`src/rtl/control_unit.sv`:
```
// control_unit: five-step sequencer (T0..T3, OUT) for the 4-bit register/bus
// datapath. Each pass performs R1<-R2, R2<-R1+R2, outr<-AC, and a run
// repeats the pass N_ITER times behind a start/busy/done handshake.
module control_unit #(
  parameter int unsigned N_ITER = 4,
  parameter int unsigned CNT_W  = 4
) (
  input  logic             clk,
  input  logic             rst,
  input  logic             start,
  input  logic             stall,
  input  logic             abort,
  output logic             LD_DR1,
  output logic             LD_DR2,
  output logic             LD_R1,
  output logic             LD_AC,
  output logic             LD_R2,
  output logic             LD_R3,
  output logic [2:0]       sel_A,
  output logic             sel_B,
  output logic             E,
  output logic             busy,
  output logic             done,
  output logic [CNT_W-1:0] iter_cnt
);

  localparam int unsigned SEL_W = 3;

  typedef enum logic [2:0] {
    S_IDLE,
    S_T0,
    S_T1,
    S_T2,
    S_T3,
    S_OUT,
    S_DONE
  } state_e;

  typedef struct packed {
    logic             ld_dr1;
    logic             ld_dr2;
    logic             ld_r1;
    logic             ld_ac;
    logic             ld_r2;
    logic             ld_r3;
    logic             sel_b;
    logic             e;
    logic [SEL_W-1:0] sel_a;
    logic             busy;
    logic             done;
  } ctrl_t;

  state_e           state_q, state_d;
  logic [CNT_W-1:0] cnt_q, cnt_d;
  ctrl_t            ctrl_q;

  // Moore control word for a given state.
  function automatic ctrl_t decode(input state_e s);
    ctrl_t c;
    c = '0;
    unique case (s)
      S_T0: begin
        c.sel_b  = 1'b1;
        c.ld_dr1 = 1'b1;
        c.ld_dr2 = 1'b1;
        c.busy   = 1'b1;
      end
      S_T1: begin
        c.sel_a = SEL_W'(1);
        c.ld_r1 = 1'b1;
        c.ld_ac = 1'b1;
        c.busy  = 1'b1;
      end
      S_T2: begin
        c.sel_a = SEL_W'(3);
        c.ld_r3 = 1'b1;
        c.busy  = 1'b1;
      end
      S_T3: begin
        c.sel_a = SEL_W'(2);
        c.ld_r2 = 1'b1;
        c.busy  = 1'b1;
      end
      S_OUT: begin
        c.sel_a = SEL_W'(3);
        c.e     = 1'b1;
        c.busy  = 1'b1;
      end
      S_DONE: c.done = 1'b1;
      default: c = '0;
    endcase
    return c;
  endfunction

  // Next state and iteration count; abort beats stall beats advance.
  always_comb begin
    state_d = state_q;
    cnt_d   = cnt_q;
    unique case (state_q)
      S_IDLE: begin
        if (start) begin
          state_d = S_T0;
          cnt_d   = '0;
        end
      end
      S_DONE: state_d = S_IDLE;
      default: begin
        if (abort) begin
          state_d = S_IDLE;
        end else if (!stall) begin
          unique case (state_q)
            S_T0: state_d = S_T1;
            S_T1: state_d = S_T2;
            S_T2: state_d = S_T3;
            S_T3: state_d = S_OUT;
            default: begin
              cnt_d   = cnt_q + CNT_W'(1);
              state_d = (cnt_d == CNT_W'(N_ITER)) ? S_DONE : S_T0;
            end
          endcase
        end
      end
    endcase
  end

  // State, count and the registered control word decoded from the next state.
  always_ff @(posedge clk or posedge rst) begin
    if (rst) begin
      state_q <= S_IDLE;
      cnt_q   <= '0;
      ctrl_q  <= '0;
    end else begin
      state_q <= state_d;
      cnt_q   <= cnt_d;
      ctrl_q  <= decode(state_d);
    end
  end

  // Stall suppresses every load/drive for the cycle; sel_A keeps the step value.
  assign LD_DR1   = ctrl_q.ld_dr1 & ~stall;
  assign LD_DR2   = ctrl_q.ld_dr2 & ~stall;
  assign LD_R1    = ctrl_q.ld_r1  & ~stall;
  assign LD_AC    = ctrl_q.ld_ac  & ~stall;
  assign LD_R2    = ctrl_q.ld_r2  & ~stall;
  assign LD_R3    = ctrl_q.ld_r3  & ~stall;
  assign sel_B    = ctrl_q.sel_b  & ~stall;
  assign E        = ctrl_q.e      & ~stall;
  assign sel_A    = ctrl_q.sel_a;
  assign busy     = ctrl_q.busy;
  assign done     = ctrl_q.done;
  assign iter_cnt = cnt_q;

endmodule

```
`config.mk`:
```
export PLATFORM = ihp-sg13g2
export DESIGN_NAME = control_unit
export DESIGN_NICKNAME = d
export VERILOG_FILES = /design/src/rtl/control_unit.sv
export SDC_FILE = /design/constraint.sdc
export NUM_CORES = 1
export LEC_CHECK = 0
export ABC_CLOCK_PERIOD_IN_PS = 1400
export BUFFER_PORTS_ARGS = -buffer_cell sg13g2_buf_2
export CORE_UTILIZATION = 40
export DETAILED_ROUTE_END_ITERATION = 12
export REMOVE_ABC_BUFFERS = 1
export SLEW_MARGIN = 40
export SYNTH_ARGS = -nofsm -noshare
export SYNTH_HDL_FRONTEND = slang
export SYNTH_SLANG_ARGS = --single-unit
```
`constraint.sdc`:
```
create_clock -name clk -period 1.4 [get_ports clk]
set_clock_uncertainty 0.1 [all_clocks]
set_input_delay 0.28 -clock clk [delete_from_list [all_inputs] [get_ports clk]]
set_output_delay 0.28 -clock clk [all_outputs]
set_load 0.01 [all_outputs]
```
* Word-level counts from Yosys, hierarchy flattened *
Cells that the tools add are included.

cells by class
  div/mod/pow operators = 0
  add/sub/neg operators = 1
  order comparisons = 0
  multipliers = 0
  bitwise logic cells = 10
  muxes and demuxes = 20
  reductions and logical operators = 5
  equality and inequality tests = 16
  shift-type cells = 0

operators with widths
  cell                   number
  $mux W4                4
  $eq A3 B3 Y1 const B   5
  $eq A3 B2 Y1 const B   4
  $mux W3                4
  $pmux W3 S4            1
  $and A1 B1 Y1          8
  $pmux W4 S2            1
  $eq A3 B1 Y1 const B   2
  $mux W1                6
  $ne A2 B1 Y1 const B   3
  $pmux W2 S3            1
  $pmux W3 S2            1
  $reduce_and A5 Y1      1
  $reduce_or A5 Y1       1
  $add A4 B1 Y4 const B  1
  $eq A4 B3 Y1 const B   1
  $mux W2                2
  $reduce_or A4 Y1       1
  $logic_not A3 Y1       1
  $ne A2 B2 Y1 const B   1
  $not A1 Y1             2
  $reduce_or A2 Y1       1

word-level totals
  output and inout port bits = 17
  register bits after elaboration = 20
  ROM bits = 0
  memory bits (writable) = 0
  latch bits = 0
  memories kept = 0
  word-level logic and storage cells = 65

* Longest topological paths before layout *
Gate-level depths: netlist of run 1.

  word-level depth = 10
  gate-level depth with buffers = 7
  gate-level depth less buffers = 6

* Worst setup path after synthesis of run 1 *
No wires, ideal clock.

  path type = reg-to-reg
  start point = reg cnt_q[0], in the netlist iter_cnt[0]
  end point = reg ctrl_q, in the netlist sel_A[0]
  setup time = 0.119 ns
  setup slack = 0.359 ns
  clock period less this slack = 1.041 ns
  buffers on the path = 1
  arrival time = 0.822 ns
  cell stages (with the launch flop) = 8
  required time = 1.181 ns
  cells stage by stage = dfrbpq_1 and2_2 buf_8 a21oi_2 or2_1 a21oi_2 inv_4 a21o_1

on the way
  word-level cells in the longest chain between the ends = 10
  elaborated cells on any way between the ends = 13
  those cells by class = add/sub (1); eq/ne (5); mux (6); reduce/logical (1)

ends and longest elaborated chain
  what                                                 line  source
  start, declared                                      54    logic [CNT_W-1:0] cnt_q, cnt_d;
  start signal, assigned                               134   cnt_q <= cnt_d;
  $add A4 B1 Y4 *                                      117   cnt_d = cnt_q + CNT_W'(1);
  $eq A4 B3 Y1 *                                       118   state_d = (cnt_d == CNT_W'(N_ITER)) ? S_DONE : S_T0;
  $mux W3 *                                            118
  $pmux W3 S4 *                                        111   unique case (state_q)
  $mux W3 *                                            110   end else if (!stall) begin
  $mux W3 *                                            108   if (abort) begin
  $pmux W3 S2 *                                        99    unique case (state_q)
  named net state_d[0]                                 53    state_e state_q, state_d;
  $eq A3 B2 Y1 / $eq A3 B3 Y1 (equally long branches)  61    unique case (s)
  $reduce_or A2 Y1 (no source line)                    n/a
  $pmux W2 S3 *                                        61
  end signal, assigned                                 135   ctrl_q <= decode(state_d);
  end, declared                                        55    ctrl_t ctrl_q;

Mark *: on every way through the listed nets, which the timed path passes. The rest lies on a longest branch.
A chain may end at the register's enable or synchronous reset.

* Worst setup path in the final report of run 1 *
  start point = reg state_q[2]
  end point = reg cnt_q[3], in the netlist iter_cnt[3]

on the way
  word-level cells in the longest chain between the ends = 4
  elaborated cells on any way between the ends = 14
  those cells by class = eq/ne (9); mux (1); bitwise (1); reduce/logical (3)

ends and longest elaborated chain
  what                                        line  source
  start, declared                             53
  start signal, assigned                      133   state_q <= state_d;
  $eq A3 B3 Y1, or another cell as far along  111
  $reduce_or A4 Y1 (no source line)           n/a
  $ne A2 B1 Y1 (no source line)               n/a
  $reduce_and A5 Y1 (no source line)          n/a

Parallel ways exist; a longest one is shown, timed or not.

==> results of run 1 <==
path summary, 6_finish.rpt:
check | depth (start not counted) | to | start | slack, ps
max in group asynchronous | 3 | sel_A[0] | rst | 660
min | 2 | ctrl_q[12] | rst | 250
min reg2reg | 2 | iter_cnt[1] | iter_cnt[1] | 260
max | 6 | iter_cnt[3] | state_q[2] | 280
max reg2reg | 6 | iter_cnt[3] | state_q[2] | 280
min in group clk | 3 | done | abort | 250
routing by layer:
layer | vias to the layer above | track usage, %
Metal3 | 13 | 6.44
Metal5 | - | 0
Metal1 | 378 | -
Metal2 | 308 | 10.9
Metal4 | 0 | 0
worst reg2reg max path, delay by kind of cell, from the launching register on:
| family | cells | stage delay [ps] |
|---|---|---|
| xor+xnor | 1 | 110 |
| buf+inv | 1 | 120 |
| flops | 1 | 260 |
| simple gates | 4 | 410 |
synth_stat cells:
library cell	instances
xnor2_1	1
buf_8	2
nand4_1	1
buf_1	6
buf_4	3
and2_2	1
inv_1	5
and2_1	4
nor2_1	11
nor2_2	1
nor2b_1	9
inv_4	1
a21o_1	1
nor3_1	1
mux2_1	1
nand2_2	1
xor2_1	3
nor3_2	1
nand2b_1	2
a21oi_2	3
nand3_1	4
dfrbpq_1	16
or3_1	1
a22oi_1	2
and3_1	1
nor2b_2	1
or2_1	1
nand2_1	6
a21oi_1	6
o21ai_1	6
tielo	1
final cells by class:
type	count	area [um2]	share of cell area, %
flip-flops and latches	16	784	44.1
multi-input cells	69	675	38.0
repair buffers	26	227	12.8
clock buffers	5	45.4	2.55
inverters	6	38.1	2.15
tie cells	1	7.26	0.409
cell families (layout without fill, tap and decap cells):
family	after synthesis	after routing	synth area share (%)
AOI/OAI and AO/OA	18	18	11.4
xor gates and xnor gates	4	4	3.54
muxes	1	1	1.11
DFF	16	16	47.8
buffers and inverters	17	37	10.5
and+or+nand+nor	46	46	25.1
other	1	1	0.443
power by group through the flow:
stage / Combinational, uW / Sequential, uW / Clock, uW
floorplan: 100 / 705 / 0
global placement: 164 / 703 / 0
detailed placement: 168 / 703 / 0
CTS: 169 / 694 / 171
global route: 189 / 698 / 195
finish: 167 / 695 / 162
per-stage QoR:
stage | power, uW | setup slack (ps) | hold WS [ps]
2_1_floorplan | 805 | 398 | 233
3_3_place_gp | 867 | 210 | 232
3_5_place_dp | 871 | 170 | 234
4_1_cts | 1030 | 272 | 238
5_1_grt | 1080 | 187 | 239
6_report | 1020 | 280 | 247
sequential cells by signal, indices dropped and copies added (netlist names):
name / count
done: 1
busy: 1
ctrl_q: 5
iter_cnt: 4
sel_A: 2
state_q: 3
==> flow_summary.toml, run 1 <==
[clocking]
clkSinkCount = 16
cts_setup_buffers = 0
root_buffer = "buf_2"
cts_buffers = 5
clk-insertion-delay-late_ps = 180
cts_buffer_depth = 2
cts.htree.levels = 2
ctsResizeCount = 0
tritoncts = "done"
hold_buffers = 0
cts.clk_slew.worst_paths_ps = 50

[global_route]
overflow = 0
grt_usage_pct = 4.20
antenna_found_initial = 0
grt_pass1_vias = 776
grt_pass1_wl_um = 4330
grt_max_degree = 9

[synth]
synth_warnings = 1
synthTopCellsByArea = "dfrbpq_1, nor2b_1, nor2_1"
yosysTopAreaCellShare_pct = 47.8
synth_area_mm2 = 0.00164
synthCells = 103
syn_avg_cell_area_um2 = 15.9
synth_seq_cells = 16
synth_top_cell_by_area = "dfrbpq_1"
ys_types = 31
seq_area_frac_synth_pct = 47.8

[placed_design]
placed_area_mm2 = 0.00173
port_buffers = 20
dp.cells = 118
routabilityCongestion = 0.454
dp_hpwl_um = 2060

[routing]
wl_per_cell_um = 20.9
dr_wl_metal3_um = 1180
wl_metal2_um = 1320
top_layer_used = "Metal4"
wl_metal4_um = 68
drt-total-wl_um = 2570
drcViolationCount = 0
via_count = 699
dr.pass1.iters = 4
viasPerCell = 5.68
antenna_left = 0
drtIter0Drc = 72

[worst_setup_path]
cpLargestDelayFamily = "simple AND/OR/NAND/NOR gates"
arrival_ps = 1080
crit_path_top_delay_cell = "dfrbpq_1"
required_ps = 1360
path_class = "register to register"
cp_cell_sequence = "buf_1, nand2_2, nor3_2, nand3_1, xor2_1, nor2_1"
cp_max_fo = 8
max_stage_delay_ps = 260
critPathCaptureType = "register"
cp_num_buf_inv = 1
start_kind = "register"

[pwr]
p_switching_uw = 204
power_leakage_uw = 0.135
swShare_pct = 19.9
p_clk_share_pct = 15.8
powerDensity_mw_per_mm2 = 576
power.internal_uw = 819
combPwrFrac_pct = 16.3
vdd.ir_drop.worst_uv = 2990
seqPwrFrac_pct = 67.9

[timing]
setup_viol = 0
rsz0062_at_grt = "no"
maxSlewHeadroom_pct = 91.0
finalCritPeriodShare_pct = 80.0
layout_min_cycle_time_ps = 1120
fmaxAchievable_mhz = 893
drv_fanout = 0
worstMarginPinSlew_ps = 225
tns_ps = 0
hold_violations = 0
drv_slew = 0

[cells_and_area]
syn2layout_area_growth_pct = 8.42
final_layout_size_suffix_gt1_share_pct = 28.5
fin_util_pct = 46.4
nets = 130
fin_cells = 123
final_common_cell = "buf_2"
n_fill_cell = 239
layout_common_cells = "buf_2, dfrbpq_1, nor2_1"
design_area_mm2 = 0.00178
antenna-diode-count = 0

[floorplan]
rows = 16
tap_cells = 0
io-pin-count = 22
dieArea_mm2 = 0.00980
start_util_pct = 42.8
die_x_um = 99
core_mm2 = 0.00383
die_h_um = 99

[hold_path]
hold_path.class = "input port to async pin"

[job]
cap_violations = 0

[run_status]
outcome = "finished clean"
Note: power is estimated with default switching activity, not from simulation.
==> run 2: changes to the inputs <==
Settings changed: ABC_CLOCK_PERIOD_IN_PS 1400 to 1110.
Clock period 1.4 ns to 1.11 ns, I/O delays scaled along.
==> run 2 against run 1 <==
Compared with the run above: critical path depth is the same; setup slack worse by 220 ps; maximum frequency is 6.4% higher; worst hold slack got worse by 51 ps; sequential power grew 26%; wire length up 1.4%; total power grew 27%; final area rose by 4.0%; clock power rose by 23%; first-iteration DRC count shrank 40%; critical path type unchanged.
==> flow_summary.toml, run 2 (synthesis gave the netlist of run 1 again) <==
[worst_setup_path]
max_stage_delay_ps = 220
crit_path_top_delay_cell = "dfrbpq_1"
cp_cell_sequence = "nor2_2, a21oi_2, or2_1, a21oi_2, inv_4, a21o_1"
required_ps = 1070
start_kind = "register"
arrival_ps = 1010
cp_max_fo = 5
cpMostUsedCell = "a21oi_2"
critPathCaptureType = "register"
path_class = "register to register"

[routing]
drcViolationCount = 0
via_count = 718
drtIter0Drc = 43
antenna_left = 0
dr.pass1.iters = 4
wl_per_cell_um = 19.8
drt-total-wl_um = 2610
viasPerCell = 5.44

[pwr]
power_leakage_uw = 0.133
combPwrFrac_pct = 17.1
total_power_uw = 1300
seqPwrFrac_pct = 67.6
p_clk_share_pct = 15.4
power.internal_uw = 1040
p_switching_uw = 255
powerDensity_mw_per_mm2 = 703
vdd.ir_drop.worst_uv = 2830
swShare_pct = 19.7

[placed_design]
routabilityCongestion = 0.454
dp_hpwl_um = 2050
port_buffers = 20

[run_status]
outcome = "finished clean"

[timing]
tns_ps = 0
maxSlewHeadroom_pct = 92.0
hold_violations = 0
setup_viol = 0
worstMarginPinSlew_ps = 202
layout_min_cycle_time_ps = 1050
finalCritPeriodShare_pct = 94.8
rsz0062_at_grt = "yes"
fmaxAchievable_mhz = 950
drv_fanout = 0
drv_slew = 0

[clocking]
cts_buffers = 5
cts.clk_slew.worst_paths_ps = 50
clkSinkCount = 16
cts.htree.levels = 2
cts_buffer_depth = 2
root_buffer = "buf_2"
clk-insertion-delay-late_ps = 180
tritoncts = "done"

[cells_and_area]
largest_reg_flops = 5
syn2layout_area_growth_pct = 12.7
nets = 139
max_flop_register = "ctrl_q"
n_fill_cell = 230
final_common_cell = "buf_2"
layout_common_cells = "buf_2, dfrbpq_1, buf_1"
final_layout_size_suffix_gt1_share_pct = 28.8
antenna-diode-count = 0

[floorplan]
core_mm2 = 0.00383
start_util_pct = 42.8
die_x_um = 99
tap_cells = 0
rows = 16
io-pin-count = 22
die_h_um = 99
dieArea_mm2 = 0.00980

[global_route]
grt_pass1_vias = 746
grt_pass1_wl_um = 4330
antenna_found_initial = 0
overflow = 0
grt_max_degree = 9
grt_usage_pct = 4.16

[job]
cap_violations = 0

[hold_path]
hold_path.class = "input port to async pin"
run 2: changes by cell type in the layout (fill, tap and decap cells not counted), sizes merged:
cell,change
buf,+9
run 2: worst paths after layout:
| kind | from | endpoint | slack, ps | cells after the start |
|---|---|---|---|---|
| hold reg to reg | iter_cnt[1] | iter_cnt[1] | 260 | 2 |
| setup reg to reg | iter_cnt[2] | sel_A[0] | 60 | 6 |
| setup / recovery | iter_cnt[2] | sel_A[0] | 60 | 6 |
| max in group asynchronous | rst | sel_A[0] | 450 | 3 |
| hold / removal | rst | ctrl_q[12] | 200 | 2 |
| min in group clk | abort | done | 210 | 3 |
run 2: metrics by stage:
stage          utilization [%]  instances  hold slack [ps]  setup slack [ps]  cell area [um2]
6_report                  48.2        132              197              57.4             1850
5_1_grt                   48.2        132              188             -34.5             1850
4_1_cts                   47.2        127              191              16.5             1810
3_5_place_dp              46.0        122              243              34.6             1760
3_3_place_gp              46.0        122              237              61.2             1760
2_1_floorplan                -         92              175               108             1500
run 2: power groups by stage:
stage | registers [uW] | logic, uW | clock network [uW]
floorplan | 889 | 126 | 0
CTS | 875 | 218 | 209
global route | 880 | 248 | 232
detailed placement | 884 | 216 | 0
global placement | 885 | 214 | 0
finish | 877 | 221 | 200
run 2: cell type report:
type	count	area [um2]	area share, %
multi-input cells	69	675	36.5
repair buffers	35	294	15.9
tie cells	1	7.26	0.393
inverters	6	38.1	2.06
clock buffers	5	45.4	2.46
flip-flops and latches	16	787	42.6
run 2: critical path: cells and delay by family, from the launching register on:
family                 cells  cell delay, ps
flip-flops                 1             220
AO/OA/AOI/OAI              3             330
AND/OR/NAND/NOR            2             230
buffers and inverters      1              60
run 2: metal layers:
layer / share of wire, % / global-route usage (%) / routed length (um) / vias up
Metal5: 0 / 0 / 0 / -
Metal4: 1.1 / 0 / 29 / 0
Metal3: 43 / 6.21 / 1110 / 5
Metal2: 56 / 11.0 / 1470 / 313
Metal1: - / - / - / 400
run 2: timing repair:
| item | 4_1_cts | 5_1_grt |
|---|---|---|
| hold buffers | 0 | 0 |
| endpoints found under the hold margin | 0 | 0 |
| setup buffers | 0 | 5 |
| endpoints found under the setup margin | 0 | 8 |
| gates resized for setup | 0 | 2 |
==> run 3: changes to the inputs <==
Settings changed: SETUP_SLACK_MARGIN from default to 0.2.
==> run 3 against run 2 <==
Compared with the run above: clock-buffer cell count did not move; worst hold slack improved by 1.4 ps; first-iteration DRC count rose by 51%; critical path type unchanged; utilization rose by 4.8 points; sequential share of layout area fell by 3.4 points; critical path depth did not move.
==> flow_summary.toml, run 3 (synthesis gave the netlist of run 1 again) <==
[timing]
timing.final.ws_setup_ps = 60.7
tns_ps = 0
setup_viol = 0
drv_slew = 0
hold_violations = 0
drv_fanout = 0
worstMarginPinSlew_ps = 203
fmaxAchievable_mhz = 953
rsz0062_at_grt = "yes"
layout_min_cycle_time_ps = 1050
finalCritPeriodShare_pct = 94.5
maxSlewHeadroom_pct = 91.9

[worst_setup_path]
required_ps = 1070
cpMostUsedCell = "a21oi_2"
max_stage_delay_ps = 210
start_kind = "register"
r2r_setup_slack_ps = 60
rr_worst_depth = 6
path_class = "register to register"
arrival_ps = 1010
cp_cell_sequence = "and2_2, a21oi_2, or2_1, a21oi_2, inv_4, a21o_1"
r2r-start = "iter_cnt[0]"
cp_num_buf_inv = 1
crit_path_top_delay_cell = "dfrbpq_2"
cpLargestDelayFamily = "compound AO/OA/AOI/OAI gates"
cp_max_fo = 5
r2r-end = "sel_A[0]"
critPathCaptureType = "register"

[cells_and_area]
final_common_cell = "buf_2"
final_layout_size_suffix_gt1_share_pct = 40.1
multi_input_area_um2 = 700
largest_reg_flops = 5
max_flop_register = "ctrl_q"
nets = 149
layout_common_cells = "buf_2, buf_1, nor2_1"
syn2layout_area_growth_pct = 24.0
n_fill_cell = 224
antenna-diode-count = 0
register_area_um2 = 797

[pwr]
power_leakage_uw = 0.125
powerDensity_mw_per_mm2 = 654
vdd.ir_drop.worst_uv = 2980
total_power_uw = 1330

[run_status]
outcome = "finished clean"

[global_route]
overflow = 0
grt_usage_pct = 4.56
grt_pass1_wl_um = 4770
grt_max_degree = 9
antenna_found_initial = 0
grt_pass1_vias = 777

[routing]
drtIter0Drc = 65
drcViolationCount = 0
wl_per_cell_um = 20.7
viasPerCell = 5.37
antenna_left = 0
via_count = 762
dr.pass1.iters = 4
drt-total-wl_um = 2940

[clocking]
cts.htree.levels = 2
clk-insertion-delay-late_ps = 180
clkSinkCount = 16
cts_buffer_depth = 2
root_buffer = "buf_2"
hold_buffers = 0
tritoncts = "done"
cts.clk_slew.worst_paths_ps = 50
cts_buffers = 5

[floorplan]
dieArea_mm2 = 0.00980
die_x_um = 99
rows = 16
io-pin-count = 22
core_mm2 = 0.00383
tap_cells = 0
die_h_um = 99
start_util_pct = 42.8

[job]
cap_violations = 0

[placed_design]
dp_hpwl_um = 2050
port_buffers = 20
routabilityCongestion = 0.454
pre_cts_ws_ps = 34.6

[hold_path]
hold_path.class = "input port to async pin"
-- run 3: through the flow --
stage | cell area [um2] | std cells | hold slack (ps) | utilization, %
after floorplan | 1500 | 92 | 175 | -
after global placement | 1760 | 122 | 237 | 46.0
after detailed placement | 1760 | 122 | 243 | 46.0
after CTS | 1960 | 141 | 191 | 51.1
after global routing | 2030 | 142 | 190 | 53.0
final | 2030 | 142 | 198 | 53.0
-- run 3: where the power goes --
part / internal (uW) / switching (uW) / total (uW)
combinational: 121 / 131 / 252
clock: 88.7 / 111 / 200
sequential: 856 / 22.4 / 878
-- run 3: worst max path at each step --
| stage | cells after the start | slack [ps] | endpoint | start |
|---|---|---|---|---|
| floorplan | 6 | 110 | sel_A[0] | iter_cnt[0] |
| global placement | 6 | 60 | iter_cnt[3] | stall |
| detailed placement | 6 | 30 | sel_A[0] | state_q[2] |
| CTS | 6 | 90 | sel_A[0] | state_q[2] |
| global route | 6 | -9 | sel_A[0] | state_q[1] |
| finish | 6 | 60 | sel_A[0] | iter_cnt[0] |
-- run 3: routing by layer --
layer	track usage [%]	vias up	wire, um
Metal5	0	-	0
Metal1	-	418	-
Metal4	0	0	48
Metal3	6.25	12	1160
Metal2	12.9	332	1730
-- run 3: final cells by class --
cell class	instances	share of cell area, %
multi-input cells	69	34.5
inverters	6	1.87
clock buffers	5	2.23
repair buffers	45	21.9
tie cells	1	0.357
flip-flops and latches	16	39.2
-- run 3: what timing repair did --
item | in CTS | in global routing
endpoints found under the setup margin | 23 | 23
setup buffers | 14 | 1
resized for setup | 14 | 12
pin swaps | 11 | 8
